### config.mk
export PLATFORM = asap7
export DESIGN_NAME = main_ram_arbiter_flat
export DESIGN_NICKNAME = d
export VERILOG_FILES = /design/src/rtl/main_ram_arbiter_pkg.sv /design/src/rtl/main_ram_arbiter_if.sv /design/src/rtl/main_ram_arb_grant.sv /design/src/rtl/main_ram_arbiter.sv /design/src/flat_wrapper.sv
export SDC_FILE = /design/constraint.sdc
export NUM_CORES = 1
export LEC_CHECK = 0
export BUFFER_PORTS_ARGS = -buffer_cell BUFx2_ASAP7_75t_R
export CELL_PAD_IN_SITES_DETAIL_PLACEMENT = 0
export CELL_PAD_IN_SITES_GLOBAL_PLACEMENT = 1
export CORE_ASPECT_RATIO = 0.5
export CORE_MARGIN = 2.5
export CORE_UTILIZATION = 17
export CORNER = BC
export DETAILED_ROUTE_END_ITERATION = 12
export GPL_TIMING_DRIVEN = 0
export PLACE_DENSITY = 0.88
export SETUP_SLACK_MARGIN = 10.0
export SLEW_MARGIN = 10
export SYNTH_ARGS = -nofsm -noshare
export SYNTH_HDL_FRONTEND = slang
export SYNTH_SLANG_ARGS = --single-unit
### constraint.sdc
# times in ps, capacitances in fF
create_clock -name clk -period 145 [get_ports clk]
set_clock_uncertainty 5 [all_clocks]
set_input_delay 14.5 -clock clk [delete_from_list [all_inputs] [get_ports clk]]
set_output_delay 14.5 -clock clk [all_outputs]
set_load 0.5 [all_outputs]
### src/rtl/main_ram_arbiter_pkg.sv
// main_ram_arbiter_pkg: shared widths, port indices and one-hot grant encodings for the main RAM arbiter.
package main_ram_arbiter_pkg;
    localparam int ADDR_W = 15;
    localparam int DATA_W = 32;
    localparam int BSEL_W = DATA_W / 8;
    localparam int ARB_P0 = 0;
    localparam int ARB_P1 = 1;
    typedef enum logic [1:0] {
        GNT_NONE = 2'b00,
        GNT_P0   = 2'b01,
        GNT_P1   = 2'b10
    } grant_t;
endpackage

### src/rtl/main_ram_arbiter_if.sv
// main_ram_arbiter_if: both requester ports plus the RAM bus; slave is the arbiter view, master the requester/RAM view.
interface main_ram_arbiter_if;
    import main_ram_arbiter_pkg::*;
    logic              p0_strobe, p1_strobe;
    logic [ADDR_W-1:0] p0_addr, p1_addr;
    logic [DATA_W-1:0] p0_wrdata, p1_wrdata;
    logic [BSEL_W-1:0] p0_wrbytesel, p1_wrbytesel;
    logic              p0_write, p1_write;
    logic              p0_ack, p1_ack;
    logic [DATA_W-1:0] p0_rddata, p1_rddata;
    logic              p0_rdvalid, p1_rdvalid;
    logic [ADDR_W-1:0] bus_addr;
    logic [DATA_W-1:0] bus_wrdata;
    logic [BSEL_W-1:0] bus_wrbytesel;
    logic              bus_write;
    logic [DATA_W-1:0] bus_rddata;
    modport slave (
        input  p0_strobe, p0_addr, p0_wrdata, p0_wrbytesel, p0_write,
        input  p1_strobe, p1_addr, p1_wrdata, p1_wrbytesel, p1_write,
        output p0_ack, p0_rddata, p0_rdvalid, p1_ack, p1_rddata, p1_rdvalid,
        output bus_addr, bus_wrdata, bus_wrbytesel, bus_write,
        input  bus_rddata
    );
    modport master (
        output p0_strobe, p0_addr, p0_wrdata, p0_wrbytesel, p0_write,
        output p1_strobe, p1_addr, p1_wrdata, p1_wrbytesel, p1_write,
        input  p0_ack, p0_rddata, p0_rdvalid, p1_ack, p1_rddata, p1_rdvalid,
        input  bus_addr, bus_wrdata, bus_wrbytesel, bus_write,
        output bus_rddata
    );
endinterface

### src/rtl/main_ram_arb_grant.sv
// main_ram_arb_grant: strobes + last-grant pointer -> one-hot grant and pointer next-state.
// MAIN_RAM_ARB_RR_EN selects round-robin on conflict; otherwise port 0 has fixed priority.
module main_ram_arb_grant
    import main_ram_arbiter_pkg::*;
(
    input  logic [1:0] strobe,
    input  logic       ptr,
    output grant_t     grant,
    output logic       ptr_next
);
    always_comb begin
`ifdef MAIN_RAM_ARB_RR_EN
        grant = &strobe ? (ptr ? GNT_P0 : GNT_P1) : grant_t'(strobe);
`else
        grant = strobe[ARB_P0] ? GNT_P0 : strobe[ARB_P1] ? GNT_P1 : GNT_NONE;
`endif
        // pointer remembers the last granted port, uncontested grants included
        ptr_next = (grant == GNT_NONE) ? ptr : grant[ARB_P1];
    end
endmodule

### src/rtl/main_ram_arbiter.sv
// main_ram_arbiter: two-port arbiter in front of the main RAM; bus mux, 1-cycle read tag, ack/rdvalid.
// Build option MAIN_RAM_ARB_RR_EN enables round-robin conflict resolution (default: port 0 priority).
module main_ram_arbiter
    import main_ram_arbiter_pkg::*;
(
    input logic               clk,
    input logic               rst,
    main_ram_arbiter_if.slave arb
);
    grant_t     grant_raw;
    logic [1:0] grant, rd_tag;
    logic       ptr, ptr_next;

    main_ram_arb_grant u_grant (
        .strobe   ({arb.p1_strobe, arb.p0_strobe}),
        .ptr      (ptr),
        .grant    (grant_raw),
        .ptr_next (ptr_next)
    );

    assign grant = rst ? GNT_NONE : grant_raw;
    assign arb.p0_ack = grant[ARB_P0];
    assign arb.p1_ack = grant[ARB_P1];
    assign arb.bus_addr = grant[ARB_P1] ? arb.p1_addr : arb.p0_addr;
    assign arb.bus_wrdata = grant[ARB_P1] ? arb.p1_wrdata : arb.p0_wrdata;
    assign arb.bus_wrbytesel = grant[ARB_P1] ? arb.p1_wrbytesel : arb.p0_wrbytesel;
    assign arb.bus_write = grant[ARB_P1] ? arb.p1_write : grant[ARB_P0] & arb.p0_write;

    // reset parks the pointer on port 1 so port 0 wins the first conflict
    always_ff @(posedge clk or posedge rst) begin
        if (rst) begin
            rd_tag <= 2'b00;
            ptr    <= 1'b1;
        end else begin
            rd_tag <= grant & ~{arb.p1_write, arb.p0_write};
            ptr    <= ptr_next;
        end
    end

    assign arb.p0_rdvalid = rd_tag[ARB_P0];
    assign arb.p1_rdvalid = rd_tag[ARB_P1];
    assign arb.p0_rddata = arb.bus_rddata;
    assign arb.p1_rddata = arb.bus_rddata;
endmodule

### src/flat_wrapper.sv
// flat-port wrapper written by rule: the top's interface ports become plain ports
module main_ram_arbiter_flat import main_ram_arbiter_pkg::*;
  (clk, rst, arb_p0_strobe, arb_p0_addr, arb_p0_wrdata, arb_p0_wrbytesel, arb_p0_write, arb_p1_strobe, arb_p1_addr, arb_p1_wrdata, arb_p1_wrbytesel, arb_p1_write, arb_p0_ack, arb_p0_rddata, arb_p0_rdvalid, arb_p1_ack, arb_p1_rddata, arb_p1_rdvalid, arb_bus_addr, arb_bus_wrdata, arb_bus_wrbytesel, arb_bus_write, arb_bus_rddata);
  main_ram_arbiter_if arb_i ();
  input logic clk;
  input logic rst;
  input wire logic [$bits(arb_i.p0_strobe)-1:0] arb_p0_strobe;
  input wire logic [$bits(arb_i.p0_addr)-1:0] arb_p0_addr;
  input wire logic [$bits(arb_i.p0_wrdata)-1:0] arb_p0_wrdata;
  input wire logic [$bits(arb_i.p0_wrbytesel)-1:0] arb_p0_wrbytesel;
  input wire logic [$bits(arb_i.p0_write)-1:0] arb_p0_write;
  input wire logic [$bits(arb_i.p1_strobe)-1:0] arb_p1_strobe;
  input wire logic [$bits(arb_i.p1_addr)-1:0] arb_p1_addr;
  input wire logic [$bits(arb_i.p1_wrdata)-1:0] arb_p1_wrdata;
  input wire logic [$bits(arb_i.p1_wrbytesel)-1:0] arb_p1_wrbytesel;
  input wire logic [$bits(arb_i.p1_write)-1:0] arb_p1_write;
  output wire logic [$bits(arb_i.p0_ack)-1:0] arb_p0_ack;
  output wire logic [$bits(arb_i.p0_rddata)-1:0] arb_p0_rddata;
  output wire logic [$bits(arb_i.p0_rdvalid)-1:0] arb_p0_rdvalid;
  output wire logic [$bits(arb_i.p1_ack)-1:0] arb_p1_ack;
  output wire logic [$bits(arb_i.p1_rddata)-1:0] arb_p1_rddata;
  output wire logic [$bits(arb_i.p1_rdvalid)-1:0] arb_p1_rdvalid;
  output wire logic [$bits(arb_i.bus_addr)-1:0] arb_bus_addr;
  output wire logic [$bits(arb_i.bus_wrdata)-1:0] arb_bus_wrdata;
  output wire logic [$bits(arb_i.bus_wrbytesel)-1:0] arb_bus_wrbytesel;
  output wire logic [$bits(arb_i.bus_write)-1:0] arb_bus_write;
  input wire logic [$bits(arb_i.bus_rddata)-1:0] arb_bus_rddata;
  assign arb_i.p0_strobe = arb_p0_strobe;
  assign arb_i.p0_addr = arb_p0_addr;
  assign arb_i.p0_wrdata = arb_p0_wrdata;
  assign arb_i.p0_wrbytesel = arb_p0_wrbytesel;
  assign arb_i.p0_write = arb_p0_write;
  assign arb_i.p1_strobe = arb_p1_strobe;
  assign arb_i.p1_addr = arb_p1_addr;
  assign arb_i.p1_wrdata = arb_p1_wrdata;
  assign arb_i.p1_wrbytesel = arb_p1_wrbytesel;
  assign arb_i.p1_write = arb_p1_write;
  assign arb_p0_ack = arb_i.p0_ack;
  assign arb_p0_rddata = arb_i.p0_rddata;
  assign arb_p0_rdvalid = arb_i.p0_rdvalid;
  assign arb_p1_ack = arb_i.p1_ack;
  assign arb_p1_rddata = arb_i.p1_rddata;
  assign arb_p1_rdvalid = arb_i.p1_rdvalid;
  assign arb_bus_addr = arb_i.bus_addr;
  assign arb_bus_wrdata = arb_i.bus_wrdata;
  assign arb_bus_wrbytesel = arb_i.bus_wrbytesel;
  assign arb_bus_write = arb_i.bus_write;
  assign arb_i.bus_rddata = arb_bus_rddata;
  main_ram_arbiter u_core (.clk(clk), .rst(rst), .arb(arb_i));
endmodule
==> results of run 1 <==
cell type report:
cell class,count,area [um2]
timing repair buffer,234,17.34
clock buffer,3,0.3062
multi-input combinational,109,10.99
tie,2,0.08748
sequential,2,0.7582
inverter,7,0.3791
fill,545,65.39
buffer,86,7.480
tap,52,1.516
cells by family after synthesis:
group / after synthesis
AO/OA/AOI/OAI: 52
flip-flops: 2
other: 1
buffers and inverters: 93
AND/OR/NAND/NOR: 57
repair_timing:
item | CTS | global route
resized for setup | 20 | 20
pin swaps | 1 | 1
hold buffers | 4 | 0
endpoints found under the setup margin | 52 | 52
cloned | 1 | 0
setup buffers | 3 | 0
endpoints found under the hold margin | 2 | 0
synthesized netlist by cell type, drive strengths merged:
library cell and number:
AND4 51, TIEHI 1, NOR2 1, AO21 51
DFFASRHQN 2, AND2 2, BUF 86, OA21 1
AND3 2, OR3 1, INV 7
metal layers:
layer  vias up  GRT usage
M1        1152          -
M2        1275    0.07399
M3         320     0.1015
M4         202    0.04578
M5           0    0.09700
M6           0          0
M7           -          0
worst min-delay path by stage:
stage | startpoint | to | slack, ps | cells after the start
floorplan | arb_p1_write | u_core.rd_tag[1] | 5 | 1
global placement | arb_p1_write | u_core.rd_tag[1] | 19 | 2
detailed placement | arb_p1_write | u_core.rd_tag[1] | 19 | 2
CTS | rst | u_core.rd_tag[0] | 3 | 3
global route | rst | u_core.rd_tag[0] | 1 | 3
finish | rst | u_core.rd_tag[0] | -0.2 | 3
placed cells by master (no fill, tap or decap), drive strengths merged:
cell type    n
AND2         2
NOR2         1
BUF        323
AND3         2
OR3          1
AO21        51
AND4        51
TIEHI        2
OA21         1
INV          7
DFFASRHQN    2
through the flow:
stage               setup WS (ps)  setup TNS (ps)
global route                4.712               0
global placement           -5.976          -194.4
finish                      7.615               0
detailed placement         -7.614          -293.4
CTS                         7.515               0
floorplan                   25.08               0
report_power, final:
part            total, W  internal [W]  switching [W]  leakage (nW)
Combinational   0.000328      0.000220       0.000108          23.7
Clock          0.0000601     0.0000488      0.0000113         0.228
Sequential     0.0000138     0.0000136    0.000000211         0.207
==> flow_summary_export.csv, run 1 <==
group,metric,value,unit
detailed_routing,wire_per_inst,2.782,um
power_and_ir_drop,peakVddDrop,0.001855,V
synthesis,seq_area_frac_synth,0.04009,
setup_path,crit_chain,"BUFx12f, INVx3, OR3x1, BUFx6f, BUFx6f, AO21x2, BUFx2",
sta,worst_hold_slack,-0.1984,ps
layout,diodes,0,
layout,largest_reg_flops,2,
cts,cts.sinks,2,
placed_design,placed_cell_area,36.95,um2
synthesis,synth.distinct_cells,14,
setup_path,critPathLaunch,"arb_p1_strobe",
detailed_routing,route.top_layer_used,"M5",
power_and_ir_drop,leakage,24.12,nW
detailed_routing,via_per_inst,5.958,
setup_path,worst_path_max_delay_cell,"OR3x1",
layout,area.growth.synth_to_final,105.5,%
die,io_pins,260,
setup_path,crit_required,126,ps
layout,drive_gt1_frac,0.8510,
detailed_routing,dr.first_iter.drc_count,19,
setup_path,start_kind,"primary input",
cts,clockBufferDepth,2,
synthesis,synth_adder_area_share,0,
setup_path,cp-end-kind,"output pin",
die,rows,26,
run,cap_violations,0,
detailed_routing,dr_wl_m3,475,um
layout,final_util,0.3727,
sta,rsz0062_at_grt,"true",
die,die_h,12.46,um
sta,timing.final.crit_share,0.9475,
run_status,status,"finished with violations",
placed_design,place_inst,484,
synthesis,synthCells,205,
sta,hold_viol_final,2,
synthesis,synth_compound_area_frac,0.2783,
global_route,grt_overflow,0,
synthesis,syn_area,18.91,um2
synthesis,synth_top_area_frac,0.3045,
sta,tightest_slew,28.66,ps
sta,fmax,7279,MHz
synthesis,syn_avg_cell_area,0.09224,um2
worst_hold_path,hold_class,"primary input to asynchronous set/reset pin",
placed_design,io_buffers,226,
setup_path,worstSetupPathType,"primary input to output pin",
synthesis,yosys.area_share.simple,0.3030,
detailed_routing,num_vias,2949,
global_route,grt_max_degree,12,
synthesis,yosys_warnings,1,
setup_path,cpLargestDelayFamily,"buffers and inverters",
synthesis,yosysTopAreaCell,"BUFx2",
cts,clk_pin_slew,7,ps
detailed_routing,dr.pass1.iters,2,
placed_design,gp_congestion,0.5667,
setup_path,cp_num_buf_inv,5,
layout,top_regs,"u_core.rd_tag: 2 flops",
synthesis,synth.area.top_cells,"BUFx2 30%, AND4x1 28%, AO21x2 26%",
detailed_routing,ant_nets,0,
detailed_routing,wl_m2,291,um
cts,clockRootBuffer,"BUFx4",
global_route,grt_pass1_vias,3041,
die,die_width,19.92,um
setup_path,crit_top_cell,"BUFx6f",
cts,numCtsBuffers,3,
sta,fin_crit,137.4,ps
setup_path,slowest_delay,22,ps
setup_path,path_depth,7,
run_status,failed_checks,"hold timing",
sta,slew_headroom,0.9104,
sta,drv_slew,0,
layout,fin_cells,495,
synthesis,synth_comb_area_leader,"buffers and inverters",
detailed_routing,drc,0,
layout,layout.nets,585,
die,core,104.2,um2
cts,cts_max_level,1,
setup_path,crit_end,"arb_bus_addr[14]",
placed_design,hpwl,1261,um
synthesis,ys_ff_latch,2,
layout,largest-register,"u_core.rd_tag",
detailed_routing,drt_wl_total,1377,um
detailed_routing,dr_wl_m4,210,um
layout,design_area,38.86,um2
power_and_ir_drop,pwr_density_cell,10340,nW/um2
power_and_ir_drop,total_power,0.0004017,W
global_route,grt_pass1_wl,1846,um
cts,cts_tree,"built",
synthesis,synth_xor_xnor_area_share,0,
die,die_area,248.1,um2
setup_path,cp_max_fo,10,
setup_path,worstPathArrival,118,ps
die,start_util,0.1814,
global_route,gr-usage-all-layers,0.06204,
sta,setup_viol,0,
No activity file was read; power rests on OpenSTA's default activity.
==> run 2: changes to the inputs <==
==> constraint.sdc (replaced) <==
# times in ps, capacitances in fF
create_clock -name clk -period 145 [get_ports clk]
set_clock_uncertainty 5 [all_clocks]
set_input_delay 21.75 -clock clk [delete_from_list [all_inputs] [get_ports clk]]
set_output_delay 21.75 -clock clk [all_outputs]
set_load 0.5 [all_outputs]
==> flow_summary_export.csv, run 2 (same netlist as run 1, synthesis figures left out) <==
group,metric,value,unit
run_status,status,"finished with violations",
run_status,failed_checks,"setup timing",
placed_design,placed_cell_area,36.95,um2
placed_design,hpwl,1261,um
die,start_util,0.1814,
power_and_ir_drop,leakage,24.25,nW
setup_path,crit_top_cell,"BUFx6f",
sta,setup_viol,51,
setup_path,cp-end-kind,"output pin",
detailed_routing,via_per_inst,5.998,
layout,design_area,38.94,um2
sta,slew_headroom,0.9315,
placed_design,gp_congestion,0.5667,
sta,timing.final.crit_share,1.050,
power_and_ir_drop,seqPwrFrac,0.034,
layout,largest_reg_flops,2,
layout,largest-register,"u_core.rd_tag",
detailed_routing,num_vias,2969,
power_and_ir_drop,swShare,0.2968,
sta,hold_viol_final,0,
setup_path,cp_num_buf_inv,5,
die,die_width,19.92,um
layout,area.growth.synth_to_final,105.9,%
setup_path,crit_required,118,ps
die,rows,26,
layout,drive_gt1_frac,0.8510,
layout,layout.nets,585,
sta,fmax,6567,MHz
cts,clockRootBuffer,"BUFx4",
power_and_ir_drop,clockPowerShare,0.148,
setup_path,worst_path_max_delay_cell,"OR3x1",
cts,clk_pin_slew,6,ps
sta,rsz0062_at_grt,"true",
detailed_routing,ant_nets,0,
cts,cts.sinks,2,
run,cap_violations,0,
setup_path,worstPathArrival,126,ps
detailed_routing,wire_per_inst,2.792,um
detailed_routing,dr_wl_m3,473,um
detailed_routing,wl_m2,295,um
global_route,grt_overflow,0,
global_route,grt_pass1_vias,3050,
layout,top_regs,"u_core.rd_tag: 2 flops",
detailed_routing,drt_wl_total,1382,um
power_and_ir_drop,pwr_density_cell,10340,nW/um2
cts,cts_max_level,1,
layout,layout_commonest_cell,"BUFx2",
die,io_pins,260,
placed_design,io_buffers,226,
detailed_routing,dr_wl_m4,212,um
setup_path,cp_max_fo,10,
global_route,grt_max_degree,12,
setup_path,start_kind,"primary input",
detailed_routing,drc,0,
cts,cts_tree,"built",
setup_path,slowest_delay,22,ps
power_and_ir_drop,pwr-share-comb,0.817,
setup_path,worstSetupPathType,"primary input to output pin",
setup_path,crit_chain,"BUFx12f, INVx3, OR3x1, BUFx6f, BUFx6f, AO21x2, BUFx2",
power_and_ir_drop,power_switching,0.0001196,W
worst_hold_path,hold_class,"primary input to register",
sta,tightest_slew,21.91,ps
sta,fin_crit,152.3,ps
die,die_h,12.46,um
setup_path,cpLargestDelayFamily,"buffers and inverters",
die,core,104.2,um2
cts,clockBufferDepth,2,
global_route,grt_pass1_wl,1846,um
sta,worst_slack,-7.267,ps
die,die_area,248.1,um2
layout,diodes,0,
detailed_routing,dr.pass1.iters,2,
global_route,gr-usage-all-layers,0.06196,
cts,numCtsBuffers,3,
sta,tns,-244.5,ps
power_and_ir_drop,peakVddDrop,0.001905,V
layout,layout_common_cells,"281 x BUFx2, 51 x AND4x1, 48 x AO21x2, 24 x BUFx3, 9 x BUFx6f",
sta,drv_slew,0,
power_and_ir_drop,internal-power,0.0002832,W
detailed_routing,dr.first_iter.drc_count,36,
[run 2: cell types whose count changed in the layout (fill, tap and decap cells not counted)]
| cell | delta |
|---|---|
| BUFx2 | -5 |
| BUFx3 | +5 |
| INVx2 | -1 |
| INVx3 | +1 |
[run 2: final cells by class]
type / count / area [um2]
buffer: 86 / 7.436
clock buffer: 3 / 0.3062
fill: 548 / 65.30
inverter: 7 / 0.3937
multi-input combinational: 109 / 10.99
sequential: 2 / 0.7582
tap: 52 / 1.516
tie: 2 / 0.08748
timing repair buffer: 234 / 17.45
[run 2: per-stage QoR]
stage / power [W] / worst slack [ps] / cells / hold WS, ps / utilization
global route: 0.0004227 / -9.800 / 495 / 5.549 / 0.3736
finish: 0.0004028 / -7.267 / 495 / 4.641 / 0.3736
detailed placement: 0.0003290 / -22.11 / 484 / 26.45 / 0.3544
global placement: 0.0003279 / -20.48 / 484 / 26.28 / 0.3544
CTS: 0.0004073 / -6.984 / 494 / 4.539 / 0.3716
floorplan: 0.0001548 / 10.58 / 206 / 12.45 / -
[run 2: timing repair]
| action | in CTS | in global routing |
|---|---|---|
| endpoints found under the setup margin | 54 | 53 |
| pin swaps | 2 | 1 |
| cloned | 1 | 1 |
| hold buffers | 3 | 0 |
| endpoints found under the hold margin | 2 | 0 |
| resized for setup | 40 | 6 |
| setup buffers | 3 | 0 |
[run 2: final timing paths]
check,startpoint,to,slack [ps],cells past startpoint
max in group asynchronous,rst,u_core.rd_tag[1],116,3
hold / removal,arb_p1_write,u_core.rd_tag[1],5,3
min in group asynchronous,rst,u_core.rd_tag[0],7,3
setup / recovery,arb_p1_strobe,arb_bus_addr[14],-7,7
[run 2: power by group through the flow]
stage | registers [W] | clock network (W) | logic [W]
after floorplan | 0.0000139 | 0 | 0.000141
after global placement | 0.0000139 | 0 | 0.000314
after detailed placement | 0.0000139 | 0 | 0.000315
after CTS | 0.0000138 | 0.0000606 | 0.000333
after global routing | 0.0000138 | 0.0000619 | 0.000347
final | 0.0000138 | 0.0000598 | 0.000329
[run 2: per-layer routing]
metal	global-route usage	up-vias
M1	-	1152
M2	0.07247	1290
M3	0.1019	323
M4	0.04657	200
M5	0.09700	2
M6	0	2
M7	0	-
==> run 3: changes to the inputs <==
--- a/config.mk
+++ b/config.mk
@@ -10,11 +10,12 @@
 export CELL_PAD_IN_SITES_GLOBAL_PLACEMENT = 1
 export CORE_ASPECT_RATIO = 0.5
 export CORE_MARGIN = 2.5
-export CORE_UTILIZATION = 17
+export CORE_UTILIZATION = 15
 export CORNER = BC
 export DETAILED_ROUTE_END_ITERATION = 12
 export GPL_TIMING_DRIVEN = 0
-export PLACE_DENSITY = 0.88
+export PLACE_DENSITY = 0.82
+export RECOVER_POWER = 100
 export SETUP_SLACK_MARGIN = 10.0
 export SLEW_MARGIN = 10
 export SYNTH_ARGS = -nofsm -noshare
==> constraint.sdc (replaced) <==
# times in ps, capacitances in fF
create_clock -name clk -period 140 [get_ports clk]
set_clock_uncertainty 5 [all_clocks]
set_input_delay 21 -clock clk [delete_from_list [all_inputs] [get_ports clk]]
set_output_delay 21 -clock clk [all_outputs]
set_load 0.5 [all_outputs]
==> flow_summary_export.csv, run 3 (same netlist as run 1, synthesis figures left out) <==
group,metric,value,unit
run_status,status,"finished with violations",
run_status,failed_checks,"setup timing",
setup_path,cp_max_fo,10,
detailed_routing,wire_per_inst,2.798,um
run,cap_violations,0,
setup_path,crit_top_cell,"BUFx6f",
detailed_routing,dr.first_iter.drc_count,44,
layout,fillCellCount,630,
placed_design,io_buffers,226,
setup_path,slowest_delay,22,ps
sta,setup_viol,51,
layout,largest-register,"u_core.rd_tag",
layout,layout_common_cells,"277 x BUFx2, 51 x AND4x1, 48 x AO21x2, 28 x BUFx3, 7 x BUFx6f",
setup_path,worstPathArrival,127,ps
layout,largest_reg_flops,2,
power_and_ir_drop,total_power,0.0004197,W
sta,slew_headroom,0.9066,
power_and_ir_drop,pwr_density_cell,10710,nW/um2
placed_design,hpwl,1279,um
detailed_routing,num_vias,2979,
cts,cts_max_level,1,
layout,layout.nets,585,
worst_hold_path,hold_class,"primary input to register",
die,rows,28,
setup_path,cp_num_buf_inv,4,
setup_path,start_kind,"primary input",
power_and_ir_drop,leakage,24.53,nW
detailed_routing,via_per_inst,5.970,
cts,clk_pin_slew,7,ps
setup_path,cp-end-kind,"output pin",
die,core,119.6,um2
global_route,grt_max_degree,12,
setup_path,cpLargestDelayFamily,"buffers and inverters",
global_route,grt_overflow,0,
global_route,gr-usage-all-layers,0.05831,
setup_path,worstSetupPathType,"primary input to output pin",
setup_path,crit_required,114,ps
layout,top_regs,"u_core.rd_tag: 2 flops",
detailed_routing,dr.pass1.iters,5,
detailed_routing,ant_nets,0,
die,die_area,270.1,um2
detailed_routing,drt_wl_total,1396,um
layout,layout_commonest_cell,"BUFx2",
layout,diodes,0,
sta,worst_slack,-12.97,ps
layout,drive_gt1_frac,0.8510,
sta,drv_slew,0,
cts,cts.sinks,2,
detailed_routing,drc,0,
die,die_h,12.94,um
power_and_ir_drop,peakVddDrop,0.001669,V
die,start_util,0.1581,
sta,tns,-465.0,ps
sta,rsz0062_at_grt,"true",
die,die_width,20.88,um
layout,area.growth.synth_to_final,107.3,%
global_route,grt_pass1_vias,3030,
die,io_pins,260,
sta,hold_viol_final,0,
sta,tightest_slew,29.89,ps
cts,clockRootBuffer,"BUFx4",
cts,numCtsBuffers,3,
placed_design,gp_congestion,0.5754,
sta,fin_crit,153.0,ps
cts,cts_tree,"built",
setup_path,crit_chain,"BUFx6f, OR3x1, BUFx6f, BUFx6f, AO21x2, BUFx2",
cts,clockBufferDepth,2,
setup_path,worst_path_max_delay_cell,"OR3x1",
global_route,grt_pass1_wl,1893,um
sta,fmax,6537,MHz
sta,timing.final.crit_share,1.093,
==> run 3: cell count changes in the layout (fill, tap and decap cells not counted) <==
cell,previous run,this run
INVx2,0,1
BUFx12f,2,3
BUFx6f,9,7
BUFx4f,4,5
INVx3,3,2
BUFx2,281,277
BUFx3,24,28
==> run 3: final cells by class <==
class                   instances  area (um2)  area share
repair buffers                234       17.53      0.4472
multi-input cells             109       10.99      0.2805
plain buffers                  86       7.509      0.1916
well taps                      56       1.633     0.04167
flip-flops and latches          2      0.7582     0.01935
inverters                       7      0.3791    0.009673
clock buffers                   3      0.3062    0.007813
tie cells                       2     0.08748    0.002232
==> run 3: final timing paths <==
| check | from | end | slack [ps] | depth (start not counted) |
|---|---|---|---|---|
| worst max-delay path | arb_p0_strobe | arb_bus_wrdata[14] | -13 | 6 |
| worst min-delay path | arb_p1_write | u_core.rd_tag[1] | 4 | 3 |
| max in group asynchronous | rst | u_core.rd_tag[0] | 108 | 3 |
| min in group asynchronous | rst | u_core.rd_tag[1] | 10 | 3 |
==> run 3: stage by stage <==
step | area (um2) | hold slack (ps) | utilization | instances | setup slack (ps)
6_report | 39.19 | 3.856 | 0.3276 | 499 | -12.97
5_1_grt | 39.19 | 4.544 | 0.3276 | 499 | -13.89
4_1_cts | 39.15 | 2.576 | 0.3273 | 498 | -9.824
3_5_place_dp | 37.31 | 25.80 | 0.3119 | 488 | -24.32
3_3_place_gp | 37.31 | 25.68 | 0.3119 | 488 | -25.24
2_1_floorplan | 19.20 | 11.66 | - | 206 | 9.860
==> run 3: report_power, final <==
| part | switching (W) | internal (W) |
|---|---|---|
| sequential | 0.000000188 | 0.0000140 |
| combinational | 0.000113 | 0.000230 |
| clock | 0.0000113 | 0.0000505 |
==> run 3: tightest hold or removal path: cells and delay by family <==
kind	cells	cell delay, ps
buffers and inverters	2	23
and+or+nand+nor	1	7
==> run 3: layer usage <==
layer,part of all wire,GRT usage,vias up,routed length (um)
M5,0.29,0.09456,0,402
M4,0.14,0.03988,221,199
M1,-,-,1152,-
M3,0.34,0.09237,321,480
M6,0,0,0,0
M7,0,0,-,0
M2,0.22,0.07287,1285,314
==> run 3: what timing repair did <==
item,in CTS,in global routing
pin swaps,1,1
setup endpoints to repair,54,53
hold endpoints to repair,2,0
setup buffers,3,0
gates resized for setup,47,2
hold buffers,3,0
cloned,1,1
